==> src/rtl/mmio_irq_pkg.sv <==
// mmio_irq_pkg
//   Shared definitions for the memory-mapped timer / interrupt source:
//   register offsets within the window, CTRL field positions, and the
//   packed CTRL register type with a helper that formats it for readback.
package mmio_irq_pkg;

    // Byte offsets of the five registers inside the window.
    localparam logic [4:0] OFF_CTRL   = 5'h00;
    localparam logic [4:0] OFF_LOAD   = 5'h04;
    localparam logic [4:0] OFF_COUNT  = 5'h08;
    localparam logic [4:0] OFF_STATUS = 5'h0C;
    localparam logic [4:0] OFF_SWINT  = 5'h10;

    // CTRL bit positions.
    localparam int unsigned CTRL_EN_BIT   = 0;
    localparam int unsigned CTRL_AUTO_BIT = 1;
    localparam int unsigned CTRL_SEL_LSB  = 8;

    localparam int unsigned NUM_IRQ = 8;

    typedef struct packed {
        logic [2:0] sel;
        logic       auto;
        logic       en;
    } ctrl_t;

    // Place the CTRL fields at their architectural bit positions.
    function automatic logic [31:0] ctrl_to_word(ctrl_t c);
        logic [31:0] w;
        w                      = '0;
        w[CTRL_EN_BIT]         = c.en;
        w[CTRL_AUTO_BIT]       = c.auto;
        w[CTRL_SEL_LSB +: 3]   = c.sel;
        return w;
    endfunction

endpackage

==> src/rtl/mmio_irq_timer_if.sv <==
// mmio_irq_timer_if
//   Data-memory bus between the core and the timer block.
//   memwrite/dataadr/writedata : core -> timer write strobe, byte address, data
//   hit/readdata               : timer -> core address match and read data
//   master modport: core side; slave modport: timer side.
interface mmio_irq_timer_if;

    logic        memwrite;
    logic [31:0] dataadr;
    logic [31:0] writedata;
    logic        hit;
    logic [31:0] readdata;

    modport master (
        output memwrite,
        output dataadr,
        output writedata,
        input  hit,
        input  readdata
    );

    modport slave (
        input  memwrite,
        input  dataadr,
        input  writedata,
        output hit,
        output readdata
    );

endinterface

==> src/rtl/irq_pulse_stretcher.sv <==
// irq_pulse_stretcher
//   Turns a single-cycle trigger into a PulseLen-cycle high output.
//   A trigger while the pulse is active restarts the count (no accumulation).
//   clk_i   : clock, posedge
//   rst_i   : asynchronous active-high reset
//   trig_i  : one-cycle trigger
//   pulse_o : high while the internal counter is nonzero
module irq_pulse_stretcher #(
    parameter int unsigned PulseLen = 5
) (
    input  logic clk_i,
    input  logic rst_i,
    input  logic trig_i,
    output logic pulse_o
);

    localparam logic [7:0] LenVal = 8'(PulseLen);

    logic [7:0] cnt_d, cnt_q;

    always_comb begin
        cnt_d = cnt_q;
        if (trig_i) begin
            cnt_d = LenVal;
        end else if (cnt_q != 8'd0) begin
            cnt_d = cnt_q - 8'd1;
        end
    end

    always_ff @(posedge clk_i or posedge rst_i) begin
        if (rst_i) begin
            cnt_q <= 8'd0;
        end else begin
            cnt_q <= cnt_d;
        end
    end

    assign pulse_o = (cnt_q != 8'd0);

endmodule

==> src/rtl/mmio_irq_timer.sv <==
// mmio_irq_timer
//   Memory-mapped countdown timer and software interrupt source on the MIPS
//   data-memory write bus. Drives the core's interrupts[7:0] from the timer
//   pending flag (routed to line SEL) and per-line software pulses.
//   ph1        : sole clock, posedge
//   reset      : asynchronous active-high reset
//   bus        : slave side of the data-memory bus (write, address, read, hit)
//   interrupts : registered active-high interrupt lines to the core
//   Map: 0x00 CTRL{SEL[10:8],AUTO[1],EN[0]}, 0x04 LOAD, 0x08 COUNT (RO),
//        0x0C STATUS{PEND[0]} W1C, 0x10 SWINT[7:0] write-only.
module mmio_irq_timer
    import mmio_irq_pkg::*;
#(
    parameter logic [31:0] BASE_ADDR = 32'hFFFF0000,
    parameter int unsigned PULSE_LEN = 5,
    parameter int unsigned CNT_W     = 32
) (
    input  logic                   ph1,
    input  logic                   reset,
    mmio_irq_timer_if.slave        bus,
    output logic [NUM_IRQ-1:0]     interrupts
);

    localparam logic [CNT_W-1:0] CntOne = CNT_W'(1);

    // ------------------------------------------------------------------
    // Address decode
    // ------------------------------------------------------------------
    logic [4:0]  off;
    logic        hit;
    logic        wr;
    logic        wr_ctrl, wr_load, wr_status, wr_swint;
    logic [31:0] wd;

    assign off = bus.dataadr[4:0];
    assign wd  = bus.writedata;

    // Only the five aligned register slots match; 0x14-0x1C and misaligned
    // addresses fall outside the window.
    assign hit = (bus.dataadr[31:5] == BASE_ADDR[31:5]) &&
                 (off[1:0] == 2'b00) && (off <= OFF_SWINT);

    assign wr        = bus.memwrite & hit;
    assign wr_ctrl   = wr && (off == OFF_CTRL);
    assign wr_load   = wr && (off == OFF_LOAD);
    assign wr_status = wr && (off == OFF_STATUS);
    assign wr_swint  = wr && (off == OFF_SWINT);

    // ------------------------------------------------------------------
    // Register file and timer
    // ------------------------------------------------------------------
    ctrl_t              ctrl_d, ctrl_q;
    logic [CNT_W-1:0]   load_d, load_q;
    logic [CNT_W-1:0]   count_d, count_q;
    logic               pend_d, pend_q;
    logic               expire;

    always_comb begin
        ctrl_d  = ctrl_q;
        load_d  = load_q;
        count_d = count_q;
        expire  = 1'b0;

        // CTRL write never touches COUNT.
        if (wr_ctrl) begin
            ctrl_d.en   = wd[CTRL_EN_BIT];
            ctrl_d.auto = wd[CTRL_AUTO_BIT];
            ctrl_d.sel  = wd[CTRL_SEL_LSB +: 3];
        end

        if (wr_load) begin
            load_d  = wd[CNT_W-1:0];
            count_d = wd[CNT_W-1:0];
        end else if (ctrl_q.en && (count_q > CntOne)) begin
            count_d = count_q - CntOne;
        end else if (ctrl_q.en && (count_q == CntOne)) begin
            // Reloading on the COUNT==1 cycle gives a period of exactly LOAD.
            expire  = 1'b1;
            count_d = ctrl_q.auto ? load_q : '0;
            // A same-cycle CTRL write keeps the EN value software wrote.
            if (!ctrl_q.auto && !wr_ctrl) begin
                ctrl_d.en = 1'b0;
            end
        end
        // EN with COUNT==0 idles; LOAD=0 therefore never fires.
    end

    // Expiry beats a same-cycle write-1-to-clear.
    assign pend_d = expire | (pend_q & ~(wr_status & wd[0]));

    always_ff @(posedge ph1 or posedge reset) begin
        if (reset) begin
            ctrl_q  <= '0;
            load_q  <= '0;
            count_q <= '0;
            pend_q  <= 1'b0;
        end else begin
            ctrl_q  <= ctrl_d;
            load_q  <= load_d;
            count_q <= count_d;
            pend_q  <= pend_d;
        end
    end

    // ------------------------------------------------------------------
    // Software pulses
    // ------------------------------------------------------------------
    logic [NUM_IRQ-1:0] pulse;

    for (genvar i = 0; i < NUM_IRQ; i++) begin : g_pulse
        irq_pulse_stretcher #(
            .PulseLen (PULSE_LEN)
        ) u_stretch (
            .clk_i   (ph1),
            .rst_i   (reset),
            .trig_i  (wr_swint & wd[i]),
            .pulse_o (pulse[i])
        );
    end

    // ------------------------------------------------------------------
    // Interrupt output stage
    // ------------------------------------------------------------------
    logic [NUM_IRQ-1:0] interrupts_d, interrupts_q;

    always_comb begin
        interrupts_d = '0;
        for (int i = 0; i < NUM_IRQ; i++) begin
            interrupts_d[i] = (pend_q && (ctrl_q.sel == i[2:0])) || pulse[i];
        end
    end

    always_ff @(posedge ph1 or posedge reset) begin
        if (reset) begin
            interrupts_q <= '0;
        end else begin
            interrupts_q <= interrupts_d;
        end
    end

    assign interrupts = interrupts_q;

    // ------------------------------------------------------------------
    // Read mux (COUNT returns the pre-update value)
    // ------------------------------------------------------------------
    logic [31:0] rdata;

    always_comb begin
        rdata = '0;
        if (hit) begin
            case (off)
                OFF_CTRL:   rdata = ctrl_to_word(ctrl_q);
                OFF_LOAD:   rdata[CNT_W-1:0] = load_q;
                OFF_COUNT:  rdata[CNT_W-1:0] = count_q;
                OFF_STATUS: rdata[0] = pend_q;
                default:    rdata = '0;
            endcase
        end
    end

    assign bus.hit      = hit;
    assign bus.readdata = rdata;

endmodule
==> src/flat_wrapper.sv <==
// flat-port wrapper written by rule: the top's interface ports become plain ports
module mmio_irq_timer_flat import mmio_irq_pkg::*;
#(
    parameter logic [31:0] BASE_ADDR = 32'hFFFF0000,
    parameter int unsigned PULSE_LEN = 5,
    parameter int unsigned CNT_W     = 32
)
  (ph1, reset, interrupts, bus_memwrite, bus_dataadr, bus_writedata, bus_hit, bus_readdata);
  mmio_irq_timer_if bus_i ();
  input  logic ph1;
  input  logic reset;
  output logic [NUM_IRQ-1:0] interrupts;
  input wire logic [$bits(bus_i.memwrite)-1:0] bus_memwrite;
  input wire logic [$bits(bus_i.dataadr)-1:0] bus_dataadr;
  input wire logic [$bits(bus_i.writedata)-1:0] bus_writedata;
  output wire logic [$bits(bus_i.hit)-1:0] bus_hit;
  output wire logic [$bits(bus_i.readdata)-1:0] bus_readdata;
  assign bus_i.memwrite = bus_memwrite;
  assign bus_i.dataadr = bus_dataadr;
  assign bus_i.writedata = bus_writedata;
  assign bus_hit = bus_i.hit;
  assign bus_readdata = bus_i.readdata;
  mmio_irq_timer #(.BASE_ADDR(BASE_ADDR), .PULSE_LEN(PULSE_LEN), .CNT_W(CNT_W)) u_core (.ph1(ph1), .reset(reset), .bus(bus_i), .interrupts(interrupts));
endmodule
==> config.mk <==
export PLATFORM = asap7
export DESIGN_NAME = mmio_irq_timer_flat
export DESIGN_NICKNAME = d
export VERILOG_FILES = /design/src/rtl/mmio_irq_pkg.sv /design/src/rtl/mmio_irq_timer_if.sv /design/src/rtl/irq_pulse_stretcher.sv /design/src/rtl/mmio_irq_timer.sv /design/src/flat_wrapper.sv
export SDC_FILE = /design/constraint.sdc
export NUM_CORES = 1
export LEC_CHECK = 0
export ABC_CLOCK_PERIOD_IN_PS = 416
export CAP_MARGIN = 0
export CORE_ASPECT_RATIO = 0.9
export CORE_MARGIN = 2
export CORE_UTILIZATION = 48
export CORNER = BC
export DETAILED_ROUTE_END_ITERATION = 10
export DONT_BUFFER_PORTS = 1
export PLACE_DENSITY = 0.65
export REMOVE_ABC_BUFFERS = 1
export SETUP_SLACK_MARGIN = 30.0
export SYNTH_ARGS = -nofsm -noshare
export SYNTH_HDL_FRONTEND = slang
export SYNTH_SLANG_ARGS = --single-unit
==> constraint.sdc <==
# times in ps, capacitances in fF
create_clock -name ph1 -period 416 [get_ports ph1]
set_input_delay 62.4 -clock ph1 [delete_from_list [all_inputs] [get_ports ph1]]
set_output_delay 62.4 -clock ph1 [all_outputs]
set_load 0.5 [all_outputs]
# After elaboration in Yosys (flattened, before gate mapping)
# Cells that the tools add are included.
# W data, S select, Z words.
dict set report totals {
  out_inout_bits 41
  wordCells 130
  ff_bits 142
  mem_bits_ro 0
  in_bits 67
  latchBits 0
  n_memories 0
  ram_bits 0
}
dict set report classes {
  n_addsub 9
  order_cmp 2
  n_mul 0
  bitwise 13
  muxes 31
  shift 0
  n_eq_ne 13
  div_mod_pow 0
  reduce_logical 47
}
# op n
set ops {}
lappend ops {{$mux W32} 5}
lappend ops {{$mux W8} 16}
lappend ops {{$pmux W31 S3} 1}
lappend ops {{$reduce_bool A8 Y1} 8}
lappend ops {{$sub A8 B1 Y8 const B} 8}
lappend ops {{$eq A32 B1 Y1 const B} 1}
lappend ops {{$gt A32 B1 Y1 const B} 1}
lappend ops {{$sub A32 B1 Y32 const B} 1}
lappend ops {{$eq A27 B27 Y1 const B} 1}
lappend ops {{$logic_and A1 B1 Y1} 17}
lappend ops {{$reduce_bool A2 Y1} 8}
lappend ops {{$eq A3 B3 Y1 const B} 4}
lappend ops {{$and A1 B1 Y1} 11}
lappend ops {{$eq A5 B4 Y1 const B} 2}
lappend ops {{$logic_or A1 B1 Y1} 8}
lappend ops {{$mux W1} 8}
lappend ops {{$eq A3 B2 Y1 const B} 2}
lappend ops {{$eq A5 B3 Y1 const B} 1}
lappend ops {{$eq A5 B5 Y1 const B} 1}
lappend ops {{$le A5 B5 Y1 const B} 1}
lappend ops {{$logic_not A5 Y1} 1}
lappend ops {{$pmux W1 S4} 1}
lappend ops {{$eq A3 B1 Y1 const B} 1}
lappend ops {{$logic_not A3 Y1} 1}
lappend ops {{other kinds (5)} 6}

# Logic depth before layout (Yosys ltp)
# Gate-level depths: netlist (run 1).
dict set report depth {
  ltp_word 11
  ltp_mapped 10
  ltp_nobuf 6
}

# Hierarchy
# Synthesis (run 1) repeated with hierarchy kept, for this count alone.
dict set report unflattened {
  cells_unflattened 930
  area_unflattened_um2 129.514
}
# mod cells_per_inst seq_area_each_um2 n_inst area_per_inst_um2
set by_module_without_submodules {}
lappend by_module_without_submodules {mmio_irq_timer 578 29.568 1 79.009}
lappend by_module_without_submodules {irq_pulse_stretcher 44 3.033 8 6.313}

# Worst setup path after synthesis (run 1)
# OpenSTA, ideal clock, no wires.
dict set report synth_timing {
  path_type {input -> output}
  startpoint {in bus_dataadr[0]}
  endpoint {out bus_readdata[10]}
  stages 7
  slack_ps 121.6
  n_path_buf 1
  t_arrival_ps 232.0
  t_required_ps 353.6
  cell_sequence {OR2x2 OR5x1 OR3x1 OR4x1 AO21x1 BUFx2 NOR2x1}
}
dict set report synth_between {
  elab_chain_len 4
  word_cells_on_any_way 9
  classes_between {order compare: 1; eq/ne: 2; mux: 2; reduce/logical: 4}
}
# element line_no
set synth_rtl {}
lappend synth_rtl {{start: declaration} flat_wrapper.sv:14} ;# input wire logic [$bits(bus_i.dataadr)-1:0] bus_dataadr;
lappend synth_rtl {{branches (longest 3 deep; another with $le A5 B5 Y1)} n/a}
lappend synth_rtl {{$mux W32 *} mmio_irq_timer.sv:150} ;# if (hit) begin
lappend synth_rtl {{end: declaration} flat_wrapper.sv:17} ;# output wire logic [$bits(bus_i.readdata)-1:0] bus_readdata;
# Every way passes the cells marked *.

# Worst setup path after layout (run 1)
dict set report layout_timing {
  startpoint {reg u_core.count_q[16]}
  endpoint {reg u_core.count_q[4]}
}
dict set report layout_between {
  elab_chain_len 4
  word_cells_on_any_way 7
  classes_between {order compare: 1; eq/ne: 1; mux: 2; reduce/logical: 3}
}
# element line_no
set layout_rtl {}
lappend layout_rtl {{start: declaration} mmio_irq_timer.sv:54} ;# logic [CNT_W-1:0] count_d, count_q;
lappend layout_rtl {{start signal: assignment} mmio_irq_timer.sv:100} ;# count_q <= count_d;
lappend layout_rtl {{$gt A32 B1 Y1} mmio_irq_timer.sv:74} ;# end else if (ctrl_q.en && (count_q > CntOne)) begin
lappend layout_rtl {{$logic_and A1 B1 Y1} mmio_irq_timer.sv:74}
lappend layout_rtl {{$mux W32} mmio_irq_timer.sv:74}
lappend layout_rtl {{$mux W32} mmio_irq_timer.sv:71} ;# if (wr_load) begin
# Parallel ways exist; a longest one is shown, timed or not.
# A chain may end at the register's enable or synchronous reset.

==> results of run 1 <==
==> final timing paths <==
kind	from	to	slack [ps]	cells after the start
max	u_core.count_q[16]	u_core.count_q[4]	91	6
min	bus_writedata[5]	u_core.g_pulse[5].u_stretch.cnt_q[1]	7	2
max reg2reg	u_core.count_q[16]	u_core.count_q[4]	91	6
min reg2reg	u_core.count_q[15]	u_core.count_q[15]	46	1
max in group asynchronous	reset	u_core.g_pulse[7].u_stretch.cnt_q[6]	290	2
min in group asynchronous	reset	u_core.load_q[25]	20	1
==> synth_stat cells (6+ instances only) <==
library cell	instances
XNOR2x2	48
OR5x1	6
OR4x1	17
INVx1	124
AO32x1	16
OA211x2	33
AO211x2	18
BUFx3	10
NOR2x1	66
BUFx2	41
AND5x1	20
AO21x1	32
AO31x2	17
AND2x2	47
AOI21x1	15
OR3x1	59
AND3x1	44
AND4x1	48
DFFASRHQNx1	142
BUFx6f	6
NAND2x1	41
OA21x2	59
OA22x2	31
OAI21x1	6
OR2x2	9
==> state kept, by name (all words and copies together), names as in the netlist <==
| signal | count |
|---|---|
| u_core.g_pulse.u_stretch.cnt_q | 64 |
| u_core.count_q | 32 |
| u_core.load_q | 32 |
| u_core.interrupts | 8 |
| u_core.ctrl_q | 5 |
| u_core.pend_q | 1 |
==> cells by family (layout without fill, tap and decap cells) <==
family                 after synthesis  in the layout
AO/OA/AOI/OAI                      240            240
XOR/XNOR                            49             49
buffers and inverters              184            178
flip-flops                         142            142
other                                1            142
AND/OR/NAND/NOR                    368            368
==> power groups by stage <==
stage / Clock, uW / Combinational, uW / Sequential [uW]
6_report: 482 / 44.4 / 307
5_1_grt: 502 / 47.5 / 306
4_1_cts: 487 / 43.9 / 307
3_5_place_dp: 0 / 41.2 / 314
3_3_place_gp: 0 / 40.9 / 314
2_1_floorplan: 0 / 36.1 / 315
==> metal layers <==
metal,global-route usage (%),share of wire (%)
M2,21.0,41
M3,14.8,44
M4,3.44,12
M5,1.73,2.5
M6,0,0
M7,0,0
==> cells in the final DEF (no fill, tap or decap), drive strengths merged <==
cell | netlist | layout
DFFASRHQN | 142 | 142
TIEHI | 1 | 142
INV | 124 | 133
NOR2 | 67 | 67
OA21 | 59 | 59
OR3 | 59 | 59
XNOR2 | 48 | 48
AND4 | 48 | 48
AND2 | 47 | 47
BUF | 60 | 45
AND3 | 44 | 44
NAND2 | 43 | 43
OA211 | 33 | 33
AO21 | 33 | 33
OA22 | 31 | 31
AND5 | 24 | 24
AO211 | 18 | 18
AO31 | 17 | 17
OR4 | 17 | 17
AO32 | 16 | 16
AOI21 | 15 | 15
OR2 | 10 | 10
OR5 | 6 | 6
OAI21 | 6 | 6
OA221 | 4 | 4
OAI22 | 3 | 3
NAND3 | 2 | 2
AOI221 | 2 | 2
OA31 | 1 | 1
XOR2 | 1 | 1
AO221 | 1 | 1
NOR3 | 1 | 1
AOI211 | 1 | 1
==> per-stage QoR <==
stage | std cells | setup slack [ps]
detailed placement | 1195 | 101
floorplan | 1065 | 16.6
finish | 1237 | 91.5
CTS | 1236 | 95.2
global placement | 1195 | 104
global route | 1237 | 84.3
==> area by class of cell <==
class | instances | area [sq um] | share of cell area, %
Multi-Input combinational cell | 657 | 75.1 | 49.8
Tie cell | 142 | 6.21 | 4.12
Inverter | 124 | 5.45 | 3.62
Sequential cell | 142 | 53.8 | 35.7
Timing Repair Buffer | 24 | 2.10 | 1.39
Clock buffer | 21 | 3.86 | 2.56
Clock inverter | 9 | 0.773 | 0.512
Tap cell | 118 | 3.44 | 2.28
==> flow_metrics.py, run 1 <==
metrics = {
    "status": {
        "outcome": "completed",
    },
    "timing": {
        "tightest_slew_ps": 191,
        "hold_ws_ps": 6.59,
        "rsz0062_at_grt": "false",
        "period_share_pct": 78.0,
        "fin_crit_ps": 325,
        "skew_ps": 4.62,
        "hold_violations": 0,
        "fin_tns_setup_ps": 0,
        "relSlewSlack_pct": 40.3,
        "setup_violations": 0,
        "max_freq_mhz": 3080,
        "drv_slew": 0,
    },
    "clocking": {
        "hold_buffers": 11,
        "htreeDepth": 4,
        "cts-root-buf": "BUFx4",
        "numCtsBuffers": 17,
        "cts_setup_buffers": 0,
        "clkTransAtPathRegs_ps": 13,
        "ctsResizeCount": 0,
        "clk_latency_ps": 65,
        "cts_tree": "built",
        "cts.path.max_buffers": 2,
        "cts_sinks": 142,
    },
    "pwr": {
        "p_per_area_nw_per_um2": 5520,
        "max-vdd-ir-drop_mv": 2.61,
        "p_sw_uw": 247,
        "clkPwrFrac_pct": 57.9,
        "p_sw_share_pct": 29.6,
        "total_power_uw": 833,
        "leakagePower_uw": 0.0856,
        "internal-power_uw": 586,
        "seqPwrFrac_pct": 36.8,
        "combPwrFrac_pct": 5.3,
    },
    "yosys": {
        "synth_compound_area_share_pct": 23.0,
        "synth_warnings": 1,
        "synth_flop_cell": "DFFASRHQNx1",
        "yosysSeqAreaShare_pct": 38.5,
        "synth.distinct_cells": 42,
        "synth_fa_ha_area_share_pct": 0,
        "syn_inst": 984,
        "synth_top_cell_area_share_pct": 38.5,
        "syn_area_per_cell_sq_um": 0.142,
        "ys_top_cells_by_area": "DFFASRHQNx1, XNOR2x2, OA21x2",
        "synth_xor_area_share_pct": 5.62,
        "synth_comb_area_leader": "simple AND/OR/NAND/NOR gates",
        "synthSimpleGateAreaFrac_pct": 25.2,
        "syn_area_sq_um": 140,
        "synth.largest_area_cell": "DFFASRHQNx1",
        "async_flop_share_pct": 100,
        "ys_seq_elements": 142,
    },
    "critical_path": {
        "path_buf_inv": 0,
        "critical_path_class": "reg -> reg",
        "critPathSlowestCell": "AND5x2",
        "cp-start-kind": "flop",
        "crit_family": "simple AND/OR/NAND/NOR gates",
        "cp_max_fo": 24,
        "cp-end-kind": "flop",
        "cp_data_required_time_ps": 464,
        "critPathArrivalTime_ps": 372,
        "critPathMaxStageDelay_ps": 59,
        "crit_chain": "AND4x1 -> AND5x2 -> NAND2x2 -> OA21x2 -> NAND2x1 -> OA211x2",
    },
    "final_layout": {
        "drive_above_1_share_pct": 29.7,
        "final_util_pct": 52.8,
        "area_growth_pct": 7.86,
        "insertedDiodeCount": 0,
        "finalNetCount": 1175,
        "fin_area_sq_um": 151,
        "nFillCells": 1489,
    },
    "floorplan": {
        "io_pins": 108,
        "start_util_pct": 49.0,
        "rows": 59,
        "dieHeight_microns": 20.2,
        "die_x_microns": 22.0,
        "die-area_sq_um": 444,
        "core_sq_um": 286,
    },
    "drt": {
        "viasPerCell": 7.95,
        "route.m4.wl_microns": 371,
        "wl_per_cell_microns": 2.50,
        "drtIter0Drc": 212,
        "antenna_left": 0,
        "firstDrtPassIters": 4,
        "wl_mm": 3.10,
        "via_count": 9832,
        "drc": 0,
        "route.m3.wl_mm": 1.37,
        "drt-m2-wl_mm": 1.28,
    },
    "global_routing": {
        "grt_usage_pct": 8.30,
        "grt_max_degree": 75,
        "grt-ovfl-total": 0,
        "grt_pass1_vias": 8468,
        "grt_pass1_wl_mm": 4.72,
    },
    "run": {
        "maxCapViolations": 0,
    },
    "placed_design": {
        "dpl_cell_area_sq_um": 145,
        "place_congestion": 0.557,
        "post-dp-hpwl_mm": 2.16,
        "io_buffers": 0,
    },
    "hold_path": {
        "min_path_type": "in -> reg",
    },
}
(Power assumes the default switching activity.)
==> inputs of run 2 (changes only) <==
ABC_CLOCK_PERIOD_IN_PS = 335   (was 416)
clock period = 335 ps   (was 416 ps; I/O delays follow)
==> run 2 against run 1 <==
  * Combinational power increased by 31%
  * Cell count increased by 1.6%
  * Hold slack got worse by 3.5 ps
  * Clock power increased by 28%
  * Total power increased by 27%
  * Critical endpoint is now bus_readdata[7]
==> flow_metrics.py, run 2 (synthesis gave the netlist of run 1 again) <==
metrics = {
    "timing": {
        "skew_ps": 5.10,
        "layout_setup_ws_ps": 36.5,
        "tightest_slew_ps": 162,
        "relSlewSlack_pct": 49.2,
        "fin_crit_ps": 299,
        "drv_slew": 0,
        "hold_violations": 0,
        "max_freq_mhz": 3350,
        "period_share_pct": 89.1,
        "setup_violations": 0,
        "rsz0062_at_grt": "false",
    },
    "pwr": {
        "leakagePower_uw": 0.0882,
        "max-vdd-ir-drop_mv": 4.73,
        "total_power_uw": 1050,
        "p_per_area_nw_per_um2": 6900,
    },
    "status": {
        "outcome": "completed",
    },
    "critical_path": {
        "rr_startpoint": "u_core.count_q[24]",
        "critical_path_class": "in -> out",
        "cp_max_fo": 21,
        "r2r.worst_path.cells": 6,
        "cp-end-kind": "primary output",
        "crit_chain": "OR2x2 -> OR5x1 -> OR3x1 -> OR4x1 -> AO21x1 -> BUFx4f -> NOR2x1",
        "critPathArrivalTime_ps": 248,
        "cp-start-kind": "input port",
        "cp_data_required_time_ps": 285,
        "timing.rr.end": "u_core.count_q[11]",
        "critPathMaxStageDelay_ps": 39,
        "rrSetupSlack_ps": 37,
        "critPathSlowestCell": "OR5x1",
    },
    "drt": {
        "viasPerCell": 7.92,
        "wl_per_cell_microns": 2.48,
        "firstDrtPassIters": 4,
        "antenna_left": 0,
        "drtIter0Drc": 283,
        "wl_mm": 3.12,
        "drc": 0,
        "via_count": 9951,
    },
    "final_layout": {
        "largest_reg_flops": 64,
        "finalNetCount": 1194,
        "top_regs": "u_core.g_pulse.u_stretch.cnt_q: 64 flops, u_core.count_q: 32 flops, u_core.load_q: 32 flops",
        "fin_area_sq_um": 153,
        "nFillCells": 1488,
        "drive_above_1_share_pct": 31.0,
        "insertedDiodeCount": 0,
        "final_util_pct": 53.5,
        "regMostFlops": "u_core.g_pulse.u_stretch.cnt_q",
        "final_cell_mix": "DFFASRHQNx1, TIEHIx1, INVx1",
        "area_growth_pct": 9.27,
    },
    "global_routing": {
        "grt-ovfl-total": 0,
        "grt_pass1_wl_mm": 4.76,
        "grt_max_degree": 60,
        "grt_usage_pct": 8.32,
        "grt_pass1_vias": 8719,
    },
    "run": {
        "maxCapViolations": 0,
    },
    "floorplan": {
        "die_x_microns": 22.0,
        "die-area_sq_um": 444,
        "start_util_pct": 49.0,
        "io_pins": 108,
        "rows": 59,
        "dieHeight_microns": 20.2,
        "core_sq_um": 286,
    },
    "placed_design": {
        "post-dp-hpwl_mm": 2.23,
        "io_buffers": 0,
        "preCtsSetupSlack_ps": 41.7,
        "place_congestion": 0.550,
        "dpl_cell_area_sq_um": 147,
    },
    "clocking": {
        "cts.path.max_buffers": 2,
        "cts-root-buf": "BUFx4",
        "clkTransAtPathRegs_ps": 11,
        "cts_tree": "built",
        "numCtsBuffers": 17,
        "htreeDepth": 4,
        "clk_latency_ps": 65,
        "cts_sinks": 142,
    },
    "hold_path": {
        "hold_path_startpoint": "bus_writedata[0]",
        "hold_end": "u_core.g_pulse[0].u_stretch.cnt_q[0]",
        "hold_path_depth": 2,
        "min_path_type": "in -> reg",
    },
}
==> run 2: changes by cell type in the layout (fill, tap and decap cells not counted) <==
cell / before / now
INVx5: 3 / 1
INVx3: 5 / 6
BUFx12: 0 / 1
NOR2x2: 1 / 2
BUFx4f: 0 / 1
BUFx6f: 3 / 5
NOR2x1: 66 / 65
BUFx2: 14 / 20
INVx4: 2 / 3
BUFx3: 9 / 19
==> run 2: power breakdown <==
group          total (uW)  switching [uW]  internal, uW
combinational        58.3            42.1          16.1
sequential            381           0.574           380
clock                 616             265           351
==> run 2: layout make-up <==
cell class | instances | area [sq um] | area share, %
multi-input cells | 657 | 75.2 | 49.2
flip-flops and latches | 142 | 53.8 | 35.2
tie cells | 142 | 6.21 | 4.07
inverters | 124 | 5.45 | 3.57
clock buffers | 22 | 4.10 | 2.68
repair buffers | 43 | 3.82 | 2.50
well taps | 118 | 3.44 | 2.25
clock inverters | 9 | 0.729 | 0.477
==> run 2: layer usage <==
layer,vias to the layer above,GRT usage [%],wire length [microns]
M5,0,1.99,87
M3,622,15.3,1400
M7,-,0,0
M1,3637,-,-
M4,69,3.72,417
M6,0,0,0
M2,5623,20.0,1220
==> run 2: timing repair <==
action                                  CTS  global route
hold endpoints to repair                 38             6
resized for setup                         0             3
hold buffers                             16             2
endpoints found under the setup margin    0             2
setup buffers                             0             0
==> run 2: worst max-delay path by stage <==
stage	from	end	slack (ps)
floorplan	bus_dataadr[4]	u_core.count_q[10]	-52
global placement	bus_dataadr[0]	bus_readdata[7]	43
detailed placement	bus_dataadr[0]	bus_readdata[5]	42
CTS	bus_dataadr[0]	bus_readdata[5]	41
global route	bus_dataadr[0]	bus_readdata[12]	31
finish	bus_dataadr[0]	bus_readdata[7]	36
==> run 2: metrics by stage <==
step           std cells  hold WS (ps)  setup TNS [ps]
3_5_place_dp        1208          45.3               0
6_report            1257          3.13               0
3_3_place_gp        1208          44.8               0
4_1_cts             1255         0.816               0
2_1_floorplan       1065          41.9           -2354
5_1_grt             1257         0.588               0
==> run 2: critical path, delay by kind of cell <==
family,cells,cell delay (ps)
AO/OA/AOI/OAI,1,19
buffers and inverters,1,19
AND/OR/NAND/NOR,5,129
==> inputs of run 3 (changes only) <==
CORE_UTILIZATION = 29   (was 48)
PLACE_DENSITY = unset   (was 0.65)
==> run 3 against run 2 <==
  * Clock-buffer cell count shrank 1
  * Clock skew grew 2.0 ps
  * Global-route usage shrank 2.3 points
  * Non-clock buffer count shrank 9
  * Clock power grew 38%
  * Utilization shrank 21 points
  * Register-to-register slack is essentially flat
  * First-iteration DRC count shrank 20%
  * Combinational power shrank 1%
  * Critical endpoint is now u_core.count_q[8]
==> flow_metrics.py, run 3 (synthesis gave the netlist of run 1 again) <==
metrics = {
    "placed_design": {
        "placed_cells": 1238,
        "place_congestion": 0.555,
        "io_buffers": 0,
        "preCtsSetupSlack_ps": 31.5,
        "post-dp-hpwl_mm": 2.41,
    },
    "drt": {
        "antenna_left": 0,
        "wl_per_cell_microns": 2.65,
        "viasPerCell": 7.73,
        "route.m3.wl_mm": 1.56,
        "via_count": 9906,
        "drtIter0Drc": 225,
        "firstDrtPassIters": 4,
        "route.m4.wl_microns": 342,
        "wl_mm": 3.40,
        "drc": 0,
        "drt-m2-wl_mm": 1.41,
    },
    "critical_path": {
        "crit_chain": "AND4x1 -> AND2x2 -> NAND2x1 -> OA21x2 -> NAND2x1 -> OA211x2",
        "critPathArrivalTime_ps": 341,
        "critPathSlowestCell": "DFFASRHQNx1",
        "cpMostUsedCell": "NAND2x1",
        "critical_path_class": "reg -> reg",
        "cp-end-kind": "flop",
        "cp_max_fo": 18,
        "critPathMaxStageDelay_ps": 56,
        "path_buf_inv": 0,
        "cp-start-kind": "flop",
        "crit_family": "simple AND/OR/NAND/NOR gates",
        "cp_data_required_time_ps": 380,
    },
    "timing": {
        "fin_tns_setup_ps": 0,
        "period_share_pct": 88.6,
        "tightest_slew_ps": 161,
        "drv_slew": 0,
        "max_freq_mhz": 3370,
        "rsz0062_at_grt": "false",
        "skew_ps": 7.09,
        "relSlewSlack_pct": 49.7,
        "hold_violations": 0,
        "fin_crit_ps": 297,
        "layout_setup_ws_ps": 38.3,
        "setup_violations": 0,
    },
    "clocking": {
        "htreeDepth": 4,
        "cts_sinks": 142,
        "cts_tree": "built",
        "clk_latency_ps": 63,
        "cts.path.max_buffers": 2,
        "clkTransAtPathRegs_ps": 11,
        "cts-root-buf": "BUFx8",
        "cts_setup_buffers": 0,
        "numCtsBuffers": 17,
    },
    "global_routing": {
        "grt_usage_pct": 5.98,
        "grt-ovfl-total": 0,
        "grt_pass1_vias": 8841,
        "grt_max_degree": 67,
        "grt_pass1_wl_mm": 5.04,
    },
    "run": {
        "maxCapViolations": 0,
    },
    "hold_path": {
        "min_path_type": "in -> reg",
    },
    "pwr": {
        "p_per_area_nw_per_um2": 8300,
        "leakagePower_uw": 0.0896,
        "max-vdd-ir-drop_mv": 4.87,
    },
    "final_layout": {
        "finalNetCount": 1185,
        "insertedDiodeCount": 0,
        "top_regs": "u_core.g_pulse.u_stretch.cnt_q: 64 flops, u_core.count_q: 32 flops, u_core.load_q: 32 flops",
        "regMostFlops": "u_core.g_pulse.u_stretch.cnt_q",
        "drive_above_1_share_pct": 30.4,
        "final_cell_mix": "DFFASRHQNx1, TIEHIx1, INVx1",
        "largest_reg_flops": 64,
        "area_growth_pct": 11.1,
        "stdcell_count": 1282,
    },
    "floorplan": {
        "dieHeight_microns": 24.8,
        "die-area_sq_um": 674,
        "start_util_pct": 29.6,
        "io_pins": 108,
        "core_sq_um": 473,
        "die_x_microns": 27.1,
        "rows": 76,
    },
    "status": {
        "outcome": "completed",
    },
}
==> run 3: cell count changes in the layout (fill, tap and decap cells not counted), moves of 2 or more <==
cell,delta
BUFx3,-3
BUFx10,-16
INVx3,-2
BUFx2,-6
INVx4,-2
INVx5,+4
BUFx16f,+16
==> run 3: power by group <==
group          switching [uW]  internal (uW)
Sequential              0.574            381
Combinational            41.8           15.8
Clock                     317            533
==> run 3: final cells by class <==
cell class / count / area (sq um)
Multi-Input combinational cell: 657 / 75.2
Timing Repair Buffer: 34 / 3.05
Inverter: 124 / 5.45
Fill cell: 2161 / 318
Clock inverter: 10 / 1.14
Tap cell: 152 / 4.43
Tie cell: 142 / 6.21
Clock buffer: 21 / 6.02
Sequential cell: 142 / 53.8
==> run 3: worst paths after layout <==
kind / start / endpoint / slack, ps / cells after the start
min: bus_writedata[4] / u_core.g_pulse[4].u_stretch.cnt_q[2] / 3 / 2
max reg2reg: u_core.count_q[5] / u_core.count_q[8] / 38 / 6
min in group asynchronous: reset / u_core.load_q[25] / 13 / 2
min reg2reg: u_core.count_q[15] / u_core.count_q[15] / 46 / 1
max in group asynchronous: reset / u_core.g_pulse[1].u_stretch.cnt_q[6] / 236 / 3
max: u_core.count_q[5] / u_core.count_q[8] / 38 / 6
==> run 3: through the flow <==
step                      instance area [sq um]  total power (uW)  hold WS [ps]  util [%]
after floorplan                             141               436          41.9         -
after global routing                        155              1330         0.952      32.8
after global placement                      147               442          45.2      31.1
after CTS                                   155              1300         0.255      32.8
final                                       155              1290          3.42      32.8
after detailed placement                    147               442          45.3      31.1
==> run 3: timing repair <==
| item | 4_1_cts | 5_1_grt |
|---|---|---|
| setup endpoints to repair | 2 | 10 |
| gates resized for setup | 2 | 2 |
| pin swaps | 0 | 0 |
| hold endpoints to repair | 38 | 0 |
| hold buffers | 13 | 0 |
==> run 3: routing by layer <==
| layer | global-route usage [%] | up-vias | part of all wire (%) |
|---|---|---|---|
| M4 | 2.53 | 80 | 10 |
| M2 | 14.0 | 5717 | 41 |
| M6 | 0 | 0 | 0 |
| M3 | 11.3 | 490 | 46 |
| M1 | - | 3619 | - |
| M7 | 0 | - | 0 |
| M5 | 1.49 | 0 | 2.8 |
